## config.mk

```make
export PLATFORM = ihp-sg13g2
export DESIGN_NAME = ifetch_queue
export DESIGN_NICKNAME = d
export VERILOG_FILES = /design/src/rtl/ifq_pkg.sv /design/src/rtl/ifq_fifo.sv /design/src/rtl/ifetch_queue.sv
export SDC_FILE = /design/constraint.sdc
export NUM_CORES = 1
export LEC_CHECK = 0
export ABC_AREA = 1
export BUFFER_PORTS_ARGS = -buffer_cell sg13g2_buf_4
export CAP_MARGIN = 5
export CORE_UTILIZATION = 31
export DETAILED_ROUTE_END_ITERATION = 8
export SLEW_MARGIN = 15
export SYNTH_ARGS = -nofsm -noshare
export SYNTH_HDL_FRONTEND = slang
export SYNTH_HIERARCHICAL = 1
export SYNTH_SLANG_ARGS = --single-unit
```

## constraint.sdc

```tcl
create_clock -name clk -period 3.97 [get_ports clk]
set_input_delay 0.397 -clock clk [delete_from_list [all_inputs] [get_ports clk]]
set_output_delay 0.397 -clock clk [all_outputs]
set_load 0.02 [all_outputs]
```

## src/rtl/ifq_pkg.sv

```systemverilog
// Shared types and constants for the instruction prefetch queue.
package ifq_pkg;
  typedef enum logic {RUN = 1'b0, DRAIN = 1'b1} ifqState_e;
  localparam logic [15:0] NOP         = 16'h0000;
  localparam logic [15:0] DISCARD_MAX = 16'hFFFF;
endpackage

```

## src/rtl/ifq_fifo.sv

```systemverilog
// Circular buffer of {instruction, pc} with flush and a registered head entry.
module ifq_fifo
  import ifq_pkg::*;
#(
  parameter int DEPTH = 4,
  parameter int AW    = 16
) (
  input  logic                   clk,
  input  logic                   reset,
  input  logic                   push,
  input  logic [15:0]            pushData,
  input  logic [AW-1:0]          pushPc,
  input  logic                   pop,
  input  logic                   flush,
  output logic                   headValid,
  output logic [15:0]            headData,
  output logic [AW-1:0]          headPc,
  output logic [$clog2(DEPTH):0] count,
  output logic                   empty,
  output logic                   full
);
  localparam int PW = $clog2(DEPTH);
  localparam int CW = PW + 1;

  logic [DEPTH-1:0][15:0]   dataMem;
  logic [DEPTH-1:0][AW-1:0] pcMem;
  logic [PW-1:0]            wrPtr, rdPtr, rdNext;
  logic [CW-1:0]            remain;
  logic                     doPop;

  assign doPop  = pop & (count != '0);
  assign rdNext = rdPtr + PW'(doPop);
  assign remain = count - CW'(doPop);
  assign empty  = (count == '0);
  assign full   = (count == CW'(DEPTH));

  // Push is never issued together with flush, so storage needs no reset.
  always_ff @(posedge clk) begin
    if (push) begin
      dataMem[wrPtr] <= pushData;
      pcMem[wrPtr]   <= pushPc;
    end
  end

  always_ff @(posedge clk) begin
    if (reset || flush) begin
      wrPtr     <= '0;
      rdPtr     <= '0;
      count     <= '0;
      headValid <= 1'b0;
      headData  <= NOP;
      headPc    <= '0;
    end else begin
      if (push) wrPtr <= wrPtr + PW'(1);
      rdPtr <= rdNext;
      count <= remain + CW'(push);
      // Head is precomputed so outputs never see deq/redirect combinationally.
      if (remain == '0) begin
        headValid <= push;
        headData  <= push ? pushData : NOP;
        headPc    <= push ? pushPc : '0;
      end else begin
        headValid <= 1'b1;
        headData  <= dataMem[rdNext];
        headPc    <= pcMem[rdNext];
      end
    end
  end
endmodule

```

## src/rtl/ifetch_queue.sv

```systemverilog
// Prefetch queue: issues word reads to imem, buffers responses, drops stale ones after a redirect.
module ifetch_queue
  import ifq_pkg::*;
#(
  parameter int DEPTH = 4,
  parameter int AW    = 16
) (
  input  logic          clk,
  input  logic          reset,
  output logic          imem_req,
  output logic [AW-1:0] imem_addr,
  input  logic          imem_ack,
  input  logic [15:0]   imem_data,
  input  logic          redirect,
  input  logic [AW-1:0] redirect_pc,
  input  logic          deq,
  output logic          instr_valid,
  output logic [15:0]   instr,
  output logic [AW-1:0] instr_pc,
  output logic          empty,
  output logic          full,
  output logic [15:0]   discard_cnt
);
  localparam int CW = $clog2(DEPTH) + 1;

  ifqState_e     state, stateNext;
  logic [AW-1:0] fetchPc, drainAddr;
  logic [CW-1:0] count;
  logic          pend, runEn, fire, keepPend, push, pop;

  assign fire     = imem_req & imem_ack;
  assign keepPend = imem_req & ~imem_ack;
  assign push     = fire & (state == RUN) & ~redirect;
  assign pop      = deq & ~redirect;

  always_ff @(posedge clk) begin
    if (reset) state <= RUN;
    else       state <= stateNext;
  end

  always_comb begin
    stateNext = state;
    case (state)
      RUN:     if (redirect && keepPend) stateNext = DRAIN;
      DRAIN:   if (fire) stateNext = RUN;
      default: stateNext = RUN;
    endcase
  end

  // An outstanding request is held until acked; a new one needs a free slot.
  always_comb begin
    imem_req  = 1'b0;
    imem_addr = fetchPc;
    if (runEn) begin
      case (state)
        RUN:     imem_req = pend | (count < CW'(DEPTH));
        DRAIN: begin
          imem_req  = 1'b1;
          imem_addr = drainAddr;
        end
        default: imem_req = 1'b0;
      endcase
    end
  end

  always_ff @(posedge clk) begin
    if (reset) begin
      runEn       <= 1'b0;
      pend        <= 1'b0;
      fetchPc     <= '0;
      drainAddr   <= '0;
      discard_cnt <= '0;
    end else begin
      runEn <= 1'b1;
      pend  <= keepPend;
      if (redirect) begin
        fetchPc <= redirect_pc;
        if (state == RUN && keepPend) drainAddr <= fetchPc;
      end else if (push) begin
        fetchPc <= fetchPc + AW'(1);
      end
      if (fire && (redirect || state == DRAIN) && discard_cnt != DISCARD_MAX)
        discard_cnt <= discard_cnt + 16'd1;
    end
  end

  ifq_fifo #(.DEPTH(DEPTH), .AW(AW)) uFifo (
    .clk      (clk),
    .reset    (reset),
    .push     (push),
    .pushData (imem_data),
    .pushPc   (fetchPc),
    .pop      (pop),
    .flush    (redirect),
    .headValid(instr_valid),
    .headData (instr),
    .headPc   (instr_pc),
    .count    (count),
    .empty    (empty),
    .full     (full)
  );
endmodule

```

-- Word-level counts from Yosys, hierarchy flattened
Index checks and enable logic that the tools add are counted.
W data, S select, Z words.
- bitwise gates (word level): 10
- mux-type cells: 23
- reductions and logical operators: 12
- equality and inequality tests: 2
- order comparisons: 4
- $add $sub $neg: 6
- operators by type and width (kind ; number):
    $mux W16 ; 11
    $bwmux W64 ; 2
    $bmux W16 S2 ; 2
    $add A16 B1 Y16 const B ; 2
    $demux W16 S2 ; 1
    $ne A16 B16 Y1 const B ; 1
    $and A1 B1 Y1 ; 6
    $logic_not A3 Y1 ; 2
    $lt A2 B3 Y1 const B ; 2
    $logic_and A1 B1 Y1 ; 5
    $mux W1 ; 5
    $pmux W1 S2 ; 2
    $add A3 B1 Y3 ; 1
    $eq A3 B3 Y1 const B ; 1
    $lt A3 B3 Y1 const B ; 1
    $not A1 Y1 ; 3
    $reduce_bool A3 Y1 ; 1
    $sub A3 B1 Y3 ; 1
    $add A2 B1 Y2 ; 1
    $add A2 B1 Y2 const B ; 1
    $ge A2 B1 Y1 const B ; 1
    $logic_or A1 B1 Y1 ; 2
    $reduce_and A2 Y1 ; 1
    $reduce_bool A2 Y1 ; 1
    $or A1 B1 Y1 ; 1
- input bits: 37
- logic and storage cells: 77
- flip-flop bits (word level): 219
- output and inout bits: 68

-- Longest topological paths before layout
Gate-level depths: netlist (run 1).
- word-level depth: 9
- mapped depth: 14
- depth with buffers taken out: 13

-- Hierarchy
Netlist (run 1), hierarchy kept.
- by module, submodules not included (module ; times used ; area an instance (um^2) ; sequential area each (um^2) ; cells an instance):
    ifq_fifo ; 1 ; 15088.6 ; 8230.1 ; 961
    ifetch_queue ; 1 ; 4908.0 ; 2498.4 ; 333

-- Worst setup path before layout (run 1)
Ideal clock, no wire load.
- path type: flip-flop to flip-flop
- start point: register state
- end point: register uFifo/dataMem[0] (netlist bit)
- clock period less this slack: 1.706 ns
- stages on the path, launching flop included: 12
- arrival time: 1.575 ns
- slack: 2.264 ns
- library setup time: 0.130 ns
- cell sequence: dfrbpq_1 > inv_1 > a21oi_1 > nand2_1 > nor3_2 > buf_1 > inv_1 > nor2_1 > nand2_1 > buf_1 > buf_1 > o21ai_1
- word-level cells in the longest chain between the ends: 6
- ends and longest elaborated chain (element ; RTL line ; source):
    start, declared ; ifetch_queue.sv:26 ; ifqState_e state, stateNext;
    start signal, assigned ; ifetch_queue.sv:38 ; else state <= stateNext;
    $not A1 Y1 ; n/a ;
    $pmux W1 S2 * ; ifetch_queue.sv:55 ; case (state)
    $mux W1 * ; ifetch_queue.sv:54 ; if (runEn) begin
    net imem_req ; ifetch_queue.sv:10 ; output logic imem_req,
    $and A1 B1 Y1 * ; ifetch_queue.sv:31 ; assign fire = imem_req & imem_ack;
    $and A1 B1 Y1 * (2 in series) ; ifetch_queue.sv:33 ; assign push = fire & (state == RUN) & ~redirect;
    net push ; ifetch_queue.sv:29 ; logic pend, runEn, fire, keepPend, push, pop;
    end signal, assigned by index ; ifq_fifo.sv:40 ; dataMem[wrPtr] <= pushData;
    end, declared ; ifq_fifo.sv:25 ; logic [DEPTH-1:0][15:0] dataMem;
Mark *: on every way through the listed nets, which the timed path passes. The rest lies on a longest branch.
A chain may end at the register's enable or synchronous reset.

-- Worst setup path in the final report (run 1)
- start point: register uFifo.count[2]
- end point: register uFifo/dataMem[4] (netlist bit)
- word-level cells in the longest chain between the ends: 7
- ends and longest elaborated chain (element ; RTL line ; source):
    start, declared ; ifq_fifo.sv:18 ; output logic [$clog2(DEPTH):0] count,
    start signal, assigned ; ifq_fifo.sv:56 ; count <= remain + CW'(push);
    $lt A3 B3 Y1 ; ifetch_queue.sv:56 ; RUN: imem_req = pend | (count < CW'(DEPTH));
    $or A1 B1 Y1 ; ifetch_queue.sv:56 ;
    $pmux W1 S2 ; ifetch_queue.sv:55 ;
    $mux W1 ; ifetch_queue.sv:54 ;
    $and A1 B1 Y1 ; ifetch_queue.sv:31 ;
    $and A1 B1 Y1 (2 in series) ; ifetch_queue.sv:33 ;
Every way passes these cells.

==> metrics list, run 1 <==
* Result of the run: finished, final reports clean
* Area enclosed by the die boundary: ~84000 um^2
- For this design the total switching power over the nets is 847 uW.
- After detailed routing, the number of vias per cell comes to 5.29.
* Global routing usage on Metal2: between 10% and 20%
- Maximum capacitance violations: 0
- Metal3 global-route usage: approximately 11%
- Area grow syn2layout: 22.2%
- Xor and xnor area share after synthesis: 0.363%
- Number of buffers between clock root and the deepest sink: 3
- After detailed routing, the total wire length is 38.3 mm.
* Standard-cell row count: 66
- Fin crit share: 59.2%
- Cells with a size suffix above 1 make up 13.3% of the layout.
- In this run, distinct cell masters in the synthesized netlist total 32.
- After detailed routing, the number of remaining DRC violations is 0.
- A synthesized cell averages between 15 and 20 um^2.
- After detailed routing, the average wire length per cell comes to roughly 23 um.
- Worst path top cell family by delay: buffers and inverters
- Final Max Slew Viols: 0
- I/O Buffers: 104
- Setup repair after global routing left no endpoint under its margin.
- Clk Tree Root Cell: buf_8
* Sink count of the clock tree: 219
- For this design the ratio of total power to cell area is ~210 nW/um^2.
- After synthesis, the largest family of logic cells by area is simple AND/OR/NAND/NOR gates.
- 105 I/O pins were placed.
* First drt pass iteration count: 4
- The share of total power dissipated in sequential elements is 60.0%.
- The wire-length estimate of the detail-placed layout is 29.8 mm.
- Max-fanout violation count: 0
- CTS hold repair buffers: 0
* Total number of H-tree levels: 2
- Headroom to the max-slew limit: 86.3%
- The total overflow left after global routing is 0.
- The final-report hold violation count is 0.
* Number of global-route vias before repair: between 9000 and 10000
* Maximum clock frequency: 425 MHz
* Min cycle time layout: 2350 ps
- GR Metal4 Demand/Resource: less than 1%
* Count of instances resized after the clock tree is built: 0
- Number of setup buffers added after CTS: 0
- The die is 289 um tall.
- Initial core utilization: roughly a third
- Share of total power in the clock network: about a third
- Type of the most critical hold path: input port to flip-flop
- CP Launch Type: flip-flop
- In this run the most used layer during global routing was Metal2.
* Number of nets in the layout: 1718
* Final TNS setup: 0 ps
- Die width: ~290 um
- Number of endpoints failing setup at the final stage: 0
- The analysis attributes to cell leakage a power of 2.54 uW.
* Synthesized cell area: 20000 um^2
* Critical path's slowest cell: nand2_1
- TritonCTS created 33 clock buffers.
* Buffers and inverters on the worst path: 6
* Arrival time at the worst endpoint: 2520 ps
* Critical path peak fanout: 8
* Internal: 4340 uW
* Sw Ratio: 16.3%
* Total number of tap cells: 0
- Summing the areas of all compound-gate instances in the mapped netlist gives 12.5% of the synthesized area.
- Top cell by count, worst path: buf_1
- The Yosys step of the flow raised 4 warnings.
- Clock tree from TritonCTS: done
- CP Cell Sequence: nor2b_1 -> a21oi_1 -> nand2_1 -> nor3_2 -> inv_1 -> nor2_1 -> nand2_1 -> buf_1 -> buf_1 -> buf_1 -> buf_1 -> buf_1 -> o21ai_1
* Sequential element share of the synthesized area: 53.7%
- For this run, the slowest stage of the critical path takes around 260 ps.
* Critical path depth in cells: 13
- Logic pwr share: slightly below 6%
* Basic-gate share of the synthesized area counting and, or, nand and nor cells: 24.6%
- Clock-pin slew reported for the worst setup and hold paths after clock tree synthesis: 30 ps
- Final instance count without filler cells: about 1700
* Antenna violations before repair: 0
- The worst setup path is captured at a flip-flop.
* Maximum clock skew at final layout: 12.1 ps
* Number of cells on the worst reg-to-reg path: 13
- Number of DRC violations after detailed-routing iteration 0: 348
- At the end of routability-driven placement, the weighted congestion stood at 0.525.
- The later pin in the worst-skew pair is clocked with a latency of 310 ps.
* Placed Cells incl. Taps: around 1600
- First-pass GRT wire length: roughly 61 mm
- Leaving out fill and tap cells, the most frequent cell in the layout is nand2_1.
* Slew of the pin with the lowest slew margin: 344 ps
* Vias after detailed routing: between 8000 and 9000
- Final antenna-violating net count: 0
- CP Class: flip-flop to flip-flop
- In the layout the commonest cells are nand2_1, dfrbpq_1, tiehi.
- Across the VDD grid, the largest voltage drop is 5160 uV.
- Cell count after synthesis: between 1000 and 1500
- Power, Total: 5190 uW
- Core region area: 63200 um^2
- The worst hold path was traced through 2 stages.
* Critical Path RT: 4140 ps
- Multiplexer share of the synthesized area: 0%
- GRT Total Usage: under 10%
- The repair_antennas step left the layout with diodes totalling 0.
- Entering global routing, the biggest net connects 9 pins.
- Post-synthesis register bit count: 219
-- final cells by class --
type | instances | area [um^2]
fillers | 4045 | 38800
inverters | 152 | 835
multi-input cells | 836 | 7490
repair buffers | 220 | 2350
clock buffers | 34 | 1430
flip-flops and latches | 219 | 10700
tie cells | 219 | 1590
-- final timing paths --
| check | startpoint | endpoint | slack (ps) |
|---|---|---|---|
| min | reset | state | 250 |
| max reg2reg | uFifo/count[2] | uFifo/dataMem[4] | 1620 |
| min reg2reg | uFifo/dataMem[5] | uFifo/dataMem[5] | 280 |
| max | uFifo/count[2] | uFifo/dataMem[4] | 1620 |
-- synthesized netlist by cell type --
master           n  area [um^2]
buf_4            9          131
nand2b_2        12          174
nor2_2           3         32.7
nand2_2         33          359
xor2_1           2         29.0
or2_1            1         9.07
dfrbpq_1       219        10700
inv_4            1         10.9
tiehi            2         14.5
nor3_2           4         65.3
and2_1           2         18.1
o21ai_1        175         1590
a21o_1           3         38.1
a221oi_1         5         72.6
nand3_1        140         1270
buf_1           49          356
nand3b_1         1         12.7
nand2b_1        61          553
inv_2            1         7.26
a21oi_1         38          345
nor2_1          38          276
nor2b_1         11         99.8
nand2_1        242         1760
buf_8           13          307
nand4_1          7         76.2
dlygate4sd2_1    1         14.5
buf_2           13          118
xnor2_1          3         43.5
nor3_1          22          200
inv_1          150          816
and3_1           2         25.4
a21oi_2         31          450
-- power by group through the flow --
stage | Sequential, uW | Combinational, uW | Clock (uW)
2_1_floorplan | 3130 | 206 | 0
3_5_place_dp | 3140 | 296 | 0
5_1_grt | 3120 | 339 | 1880
3_3_place_gp | 3140 | 290 | 0
4_1_cts | 3120 | 298 | 1810
6_report | 3120 | 300 | 1780
-- routing by layer --
metal / vias up / wire length, um
Metal5: - / 0
Metal4: 0 / 377
Metal3: 69 / 18900
Metal2: 3916 / 19000
Metal1: 4902 / -
-- cells by family after synthesis --
logic type / after synthesis
other: 2
AO/OA/AOI/OAI: 252
XOR/XNOR: 5
buffers and inverters: 237
AND/OR/NAND/NOR: 579
flip-flops: 219
-- registers in the layout, indices dropped and copies added, names as in the netlist, 2 cells and up --
name / count
discard_cnt: 16
drainAddr: 16
fetchPc: 16
uFifo/count: 3
uFifo/dataMem: 64
uFifo/headData: 16
uFifo/headPc: 16
uFifo/pcMem: 64
uFifo/rdPtr: 2
uFifo/wrPtr: 2
-- metrics by stage --
step | instance area (um^2) | setup slack (ps) | hold WS (ps) | utilization [%]
2_1_floorplan | 21600 | 2260 | 266 | -
6_report | 24400 | 1620 | 254 | 38.6
3_3_place_gp | 23000 | 1670 | 276 | 36.4
4_1_cts | 24400 | 1610 | 227 | 38.6
3_5_place_dp | 23000 | 1590 | 280 | 36.4
5_1_grt | 24400 | 1370 | 220 | 38.6
Power figures use the tool's default switching activity.
==> run 2, diff against run 1 <==
clock period = 2.05 ns   (was 3.97 ns; I/O delays follow)
==> metrics list, run 2 (same netlist as run 1, synthesis figures left out) <==
- In the final layout, the share of cells above drive strength 1 is between 10% and 20%.
- Summed over all nets, the half-perimeter wirelength after detailed placement is slightly above 30 mm.
- The clock drives 219 sinks.
- Critical path depth in cells: 11
- CP Launch Type: flip-flop
* RR Startpoint: fetchPc[1]
- Number of buffers between clock root and the deepest sink: 3
- The max-fanout violation count came to 0.
- In this run the worst hold path is classified as input port to flip-flop.
- Number of nets in the layout: ~1700
- Die boundary height: 289 um
- The number of cells on the worst reg-to-reg path is 11.
- For the pin with the worst max-slew slack, the measured transition is 478 ps.
- Area enclosed by the die boundary: 83500 um^2
- Vias per cell: 5.25
- The repair_antennas step left the layout with diodes totalling 0.
* Critical Path RT: 2220 ps
- For this design, the CTS-stage hold fixing added 0 buffers.
- Routability Congestion: between 0.5 and 0.6
- Clock tree from TritonCTS: done
* Critical Path Sink Type: flip-flop
- The floorplan has between 60 and 70 rows.
- After detailed routing, the average wire length per cell comes to 22.6 um.
- Number of DRC violations after detailed-routing iteration 0: 335
- Buffers and inverters on the worst path: 0
* Antenna violations before repair: 0
- GRT Total Usage: 5.97%
- First-pass GRT wire length: 60.3 mm
- Arrival time at the worst endpoint: 2000 ps
- Pwr per Cell Area: 408 nW/um^2
- The area growth from synthesis to layout is 23.4%.
- The critical path goes through nand2_2 -> nor3_2 -> nand4_1 -> nor3_2 -> nand4_1 -> nor3_2 -> nand2_1 -> nand2_1 -> nand3_1 -> nand2_1 -> a21oi_2.
- In the routed design, unresolved DRC markers number 0.
- Number of endpoints failing setup at the final stage: 0
* CP Class: flip-flop to flip-flop
- Die width: 289 um
- Grouping stages by cell kind, the critical path spends the most delay in simple AND/OR/NAND/NOR gates.
- The routed design could run at a clock period as short as 1820 ps.
* Number of global-route vias before repair: 9264
- Fin crit share: 88.9%
- Clock network latency to the later pin of the worst-skew pair: ~300 ps
- Highest-count cells in the layout ignoring fill and taps: nand2_1, dfrbpq_1, tiehi
- Among all stages on the critical path, the largest delay is contributed by dfrbpq_1.
* Static leakage: roughly 2.5 uW
- Wires add up to 38.5 mm.
- Final Max Slew Viols: 0
* GRT overflow: 0
- On the worst path, the slowest cell contributes a delay of 300 ps.
- Worst path setup slack after routing: 228 ps
- Maximum clock skew at final layout: 14.2 ps
* Crit. Startpoint: fetchPc[1]
- Commonest non-fill, non-tap cell in the layout: nand2_1
- Post-Place Worst Slack: approximately 230 ps
- Final antenna-violating net count: 0
* Headroom to the max-slew limit: about four fifths
- Total number of H-tree levels: 2
- Clock buffer count from CTS: 33
- The worst register-to-register path has a setup slack of between 200 and 250 ps.
* Final count of hold timing violations: 0
* Count of instances resized after the clock tree is built: 0
- Final TNS setup: 0 ps
- After clock tree synthesis, the setup repair step added 0 buffers.
- The routed layout has 8936 vias.
* Result of the run: finished, final reports clean
- In this run the standard cell core region covers 63200 um^2.
- Initial core utilization: between 30% and 40%
* Maximum clock frequency: 549 MHz
- After clock tree synthesis, the clock-pin slew on the worst setup and hold paths is 30 ps.
- The critical path ends at fetchPc[15].
- Critical path peak fanout: 7
* Maximum capacitance violations: 0
- The pre-antenna-repair detailed-routing pass consisted of 4 iterations.
- Hold timing on the final database bottoms out at a slack of between 70 and 80 ps.
- In this run the clock root is driven by a buf_8.
* Maximum vdd drop: around 5100 uV
- Number of primary I/O pins: ~110
- I/O Buffers: 104
* Worst reg2reg path endpoint: fetchPc[15]
- The flow inserted 0 tap cells.
- Unrepaired setup endpoints after global routing: false
- Maximum number of pins on one net before global-route repair: 9
- The largest registers in the layout are uFifo/dataMem: 64 flops, uFifo/pcMem: 64 flops.
## run 2: changes by cell type in the layout (fill, tap and decap cells not counted)
cell   delta
buf_1     +7
buf_2     +7
buf_4     +4
buf_8     +3
## run 2: routing by layer
layer	global-route usage [%]	share of wire, %	routed length [um]
Metal2	13.6	50	19400
Metal3	10.6	48	18600
Metal4	0	1.2	454
Metal5	0	0.036	14
## run 2: power by group
part | total, uW | internal, uW | switching [uW]
Sequential | 6040 | 5950 | 81.9
Combinational | 584 | 241 | 343
Clock | 3460 | 2220 | 1230
## run 2: worst min path at each step
stage | start | to | slack, ps | cells past startpoint
floorplan | uFifo/dataMem[10] | uFifo/dataMem[10] | 270 | 2
global placement | uFifo/pcMem[4] | uFifo/pcMem[4] | 280 | 2
detailed placement | uFifo/dataMem[9] | uFifo/dataMem[9] | 280 | 2
CTS | imem_data[9] | uFifo/dataMem[57] | 50 | 3
global route | imem_data[8] | uFifo/dataMem[56] | 50 | 3
finish | imem_data[10] | uFifo/dataMem[58] | 70 | 3
## run 2: cell type report
cell class / count / area [um^2]
clock buffers: 34 / 1430
inverters: 152 / 835
multi-input cells: 836 / 7490
tie cells: 219 / 1590
repair buffers: 241 / 2590
fillers: 4023 / 38600
flip-flops and latches: 219 / 10700
## run 2: worst min-delay path, delay by kind of cell
kind	cells	cell delay, ps
AOI/OAI and AO/OA	1	40
buffers and inverters	1	60
and+or+nand+nor	1	40
## run 2: metrics by stage
step           utilization (%)  cells  area, um^2  total power (uW)
2_1_floorplan                -   1511       21600              6460
3_3_place_gp              36.7   1666       23200              6650
3_5_place_dp              36.8   1667       23200              6660
4_1_cts                   39.0   1701       24700             10100
5_1_grt                   39.0   1701       24700             10400
6_report                  39.0   1701       24700             10100
==> run 3, diff against run 2 <==
SYNTH_HIERARCHICAL = not set   (was 1)
clock period = 1.55 ns   (was 2.05 ns; I/O delays follow)
==> metrics list, run 3 <==
- Standard-cell row count: 64
* Final count of hold timing violations: 0
* Headroom to the max-slew limit: 86.4%
- The die covers 79000 um^2.
* Layout cell share with drive strength beyond 1: 15.9%
* Count of cell types in the netlist: 29
- The share of the Yosys chip area taken by registers is 57.2%.
* Avg Synthesized Cell Area: 15.9 um^2
- In the finished design, the share of the clock period the worst path needs comes to 106%.
* Failing checks: setup timing
- The worst setup path is captured at a flip-flop.
- For the worst-skew pair, the clock arrives at the later sink with an insertion delay of 300 ps.
- Clock buffer count from CTS: 33
* Leading post-synthesis cells by cell area: dfrbpq_1, o21ai_1, nand2_1
- At the worst endpoint, the required time is about 1700 ps.
- Power, Total: 13400 uW
* Leading register cell type out of synthesis: dfrbpq_1
* Maximum number of pins on one net before global-route repair: 9
- Summing every instance area after synthesis gives 18800 um^2.
* Number of buffers between clock root and the deepest sink: 3
- Die width: 281 um
- The pre-antenna-repair detailed-routing pass consisted of 5 iterations.
- Top-area cell type share of the netlist area: 57.2%
* Drt drc: 0
- Total number of H-tree levels: 2
- Sink count of the clock tree: 219
* Critical path peak fanout: 6
* Min cycle time layout: 1640 ps
- Maximum capacitance violations: 0
- For this design, the slowest cell found on the critical path is nand4_1.
- In this design, the critical path's most frequently occurring cell is nor3_2.
- The worst hold path belongs to the class input port to flip-flop.
- Relative to the synthesized area, the layout overhead comes to 30.5%.
* Worst path setup slack after routing: -91.1 ps
* # fillers: between 3000 and 4000
- For this run the aggregate overflow at the end of global routing stands at 0.
* Arrival time at the worst endpoint: 1820 ps
- Max stage delay on crit path: 200 ps
- For this run, the post-layout net count is 1663.
- For this block, the routed nets add up to ~38 mm of wire.
- Slew of the pin with the lowest slew margin: between 300 and 400 ps
- Final instance count without filler cells: about 1600
- Clock-pin slew reported for the worst setup and hold paths after clock tree synthesis: approximately 30 ps
* Max-fanout violation count: 0
- Once the floorplan was initialized, standard cells occupied 31.6% of the core.
* Top Registers: uFifo.dataMem: 64 flops, uFifo.pcMem: 64 flops
- Based on the critical path, the design can be clocked at up to 609 MHz.
* Clock tree from TritonCTS: done
* Total number of tap cells: 0
* Most repeated cell in the gate-level netlist after synthesis: dfrbpq_1
- In the synthesized netlist, the cells that appear most often are dfrbpq_1, nand2_1, o21ai_1.
- Post-synthesis register bit count: 219
- For this run, the number of Yosys warnings is 1.
- Inserted Diodes: 0
* CP Cell Sequence: inv_4 -> nor3_2 -> buf_2 -> nand4_1 -> buf_2 -> nor3_2 -> nand4_1 -> nor3_2 -> nand2_2 -> buf_1 -> nand3_1 -> a21oi_2
- Setup violations remaining at the end of the flow were counted as 4.
- Antenna violations before repair: 0
- Setup total negative slack on the finished layout was measured at -297 ps.
* First-pass GRT wire length: 59.3 mm
- In the layout the commonest cells are tiehi, dfrbpq_1, o21ai_1.
- Number of global-route vias before repair: 8990
* Commonest non-fill, non-tap cell in the layout: tiehi
- Dividing the detail-routed wire length by the instance count gives 23.3 um.
- Clock tree synthesis selected as its root buffer the cell buf_8.
- Unrepaired setup endpoints after global routing: true
- Result of the run: complete, but fails checks
* Cell count after synthesis: 1177
- Pwr per Cell Area: 546 nW/um^2
- Core region area: 59500 um^2
* Final design utilization: 41.2%
- The number of pins exceeding their max-slew limit in the final report came to 0.
- Post-synth top area cell: dfrbpq_1
* Number of DRC violations after detailed-routing iteration 0: 429
- Die boundary height: approximately 280 um
- In this run the remaining antenna-violating nets after routing total 0.
- Between clock sinks in the finished design, the worst skew comes to around 7.5 ps.
- Summing over every cut layer, the via total after detailed routing is between 8000 and 9000.
* Static leakage: 2.31 uW
- In this run the tool buffered the top-level ports with ~100 buffer cells.
* Vias per cell: 5.41
- Counting tap cells, the placed design contains a total of 1575 instances.
- CP Launch Type: flip-flop
* GRT Total Usage: 6.23%
- CP Class: flip-flop to flip-flop
- Final HPWL DP: 29.2 mm
* Number of primary I/O pins: around 110
- The congestion estimate from routability-driven global placement came to approximately 0.53.
* Maximum vdd drop: a little under 9000 uV
run 3: final timing paths:
check	start	endpoint	slack, ps	cells after the start
setup reg to reg	fetchPc[2]	fetchPc[14]	-90	12
hold reg to reg	uFifo.dataMem[36]	uFifo.dataMem[36]	290	2
setup / recovery	fetchPc[2]	fetchPc[14]	-90	12
hold / removal	imem_data[14]	uFifo.headData[14]	40	3
run 3: kinds of logic (layout without fill, tap and decap cells):
kind of cell    after synthesis  in the layout  share of synthesized area (%)
buf+inv                     194            424                           6.94
flops                       219            219                           57.2
compound gates              345            345                           17.5
simple gates                412            412                           17.8
xor+xnor                      5              5                          0.387
other cells                   1            219                         0.0387
mux                           1              1                         0.0967
run 3: critical path, delay by kind of cell (launching register included):
kind	cells	cell delay, ps
flops	1	190
buf+inv	4	380
compound gates	1	60
simple gates	7	900
run 3: area by class of cell:
type / count / area, um^2 / share of cell area [%]
Inverter: 106 / 597 / 2.44
Clock buffer: 34 / 1430 / 5.85
Sequential cell: 219 / 10700 / 43.8
Tie cell: 219 / 1590 / 6.49
Timing Repair Buffer: 284 / 3300 / 13.5
Multi-Input combinational cell: 763 / 6830 / 27.9
run 3: through the flow:
stage               cell area, um^2  setup slack, ps  hold WS [ps]
CTS                           24300            -34.4          1.25
floorplan                     20300             87.7           266
finish                        24500            -91.1          37.7
global route                  24500             -172          1.40
global placement              22800            -57.3           275
detailed placement            22800            -66.5           279
run 3: routing by layer:
metal / GRT usage [%] / routed length, um
Metal5: 0 / 0
Metal4: 0.124 / 937
Metal2: 15.2 / 20100
Metal3: 10.1 / 16800
run 3: report_power, final:
part | switching (uW) | internal (uW)
Clock | 1620 | 2940
Combinational | 442 | 288
Sequential | 88.9 | 7980
run 3: timing repair:
item / in CTS / in global routing
gates resized for setup: 6 / 34
pin swaps: 3 / 16
hold endpoints to repair: 2 / 0
hold buffers: 1 / 0
endpoints found under the setup margin: 4 / 162
setup buffers: 12 / 7
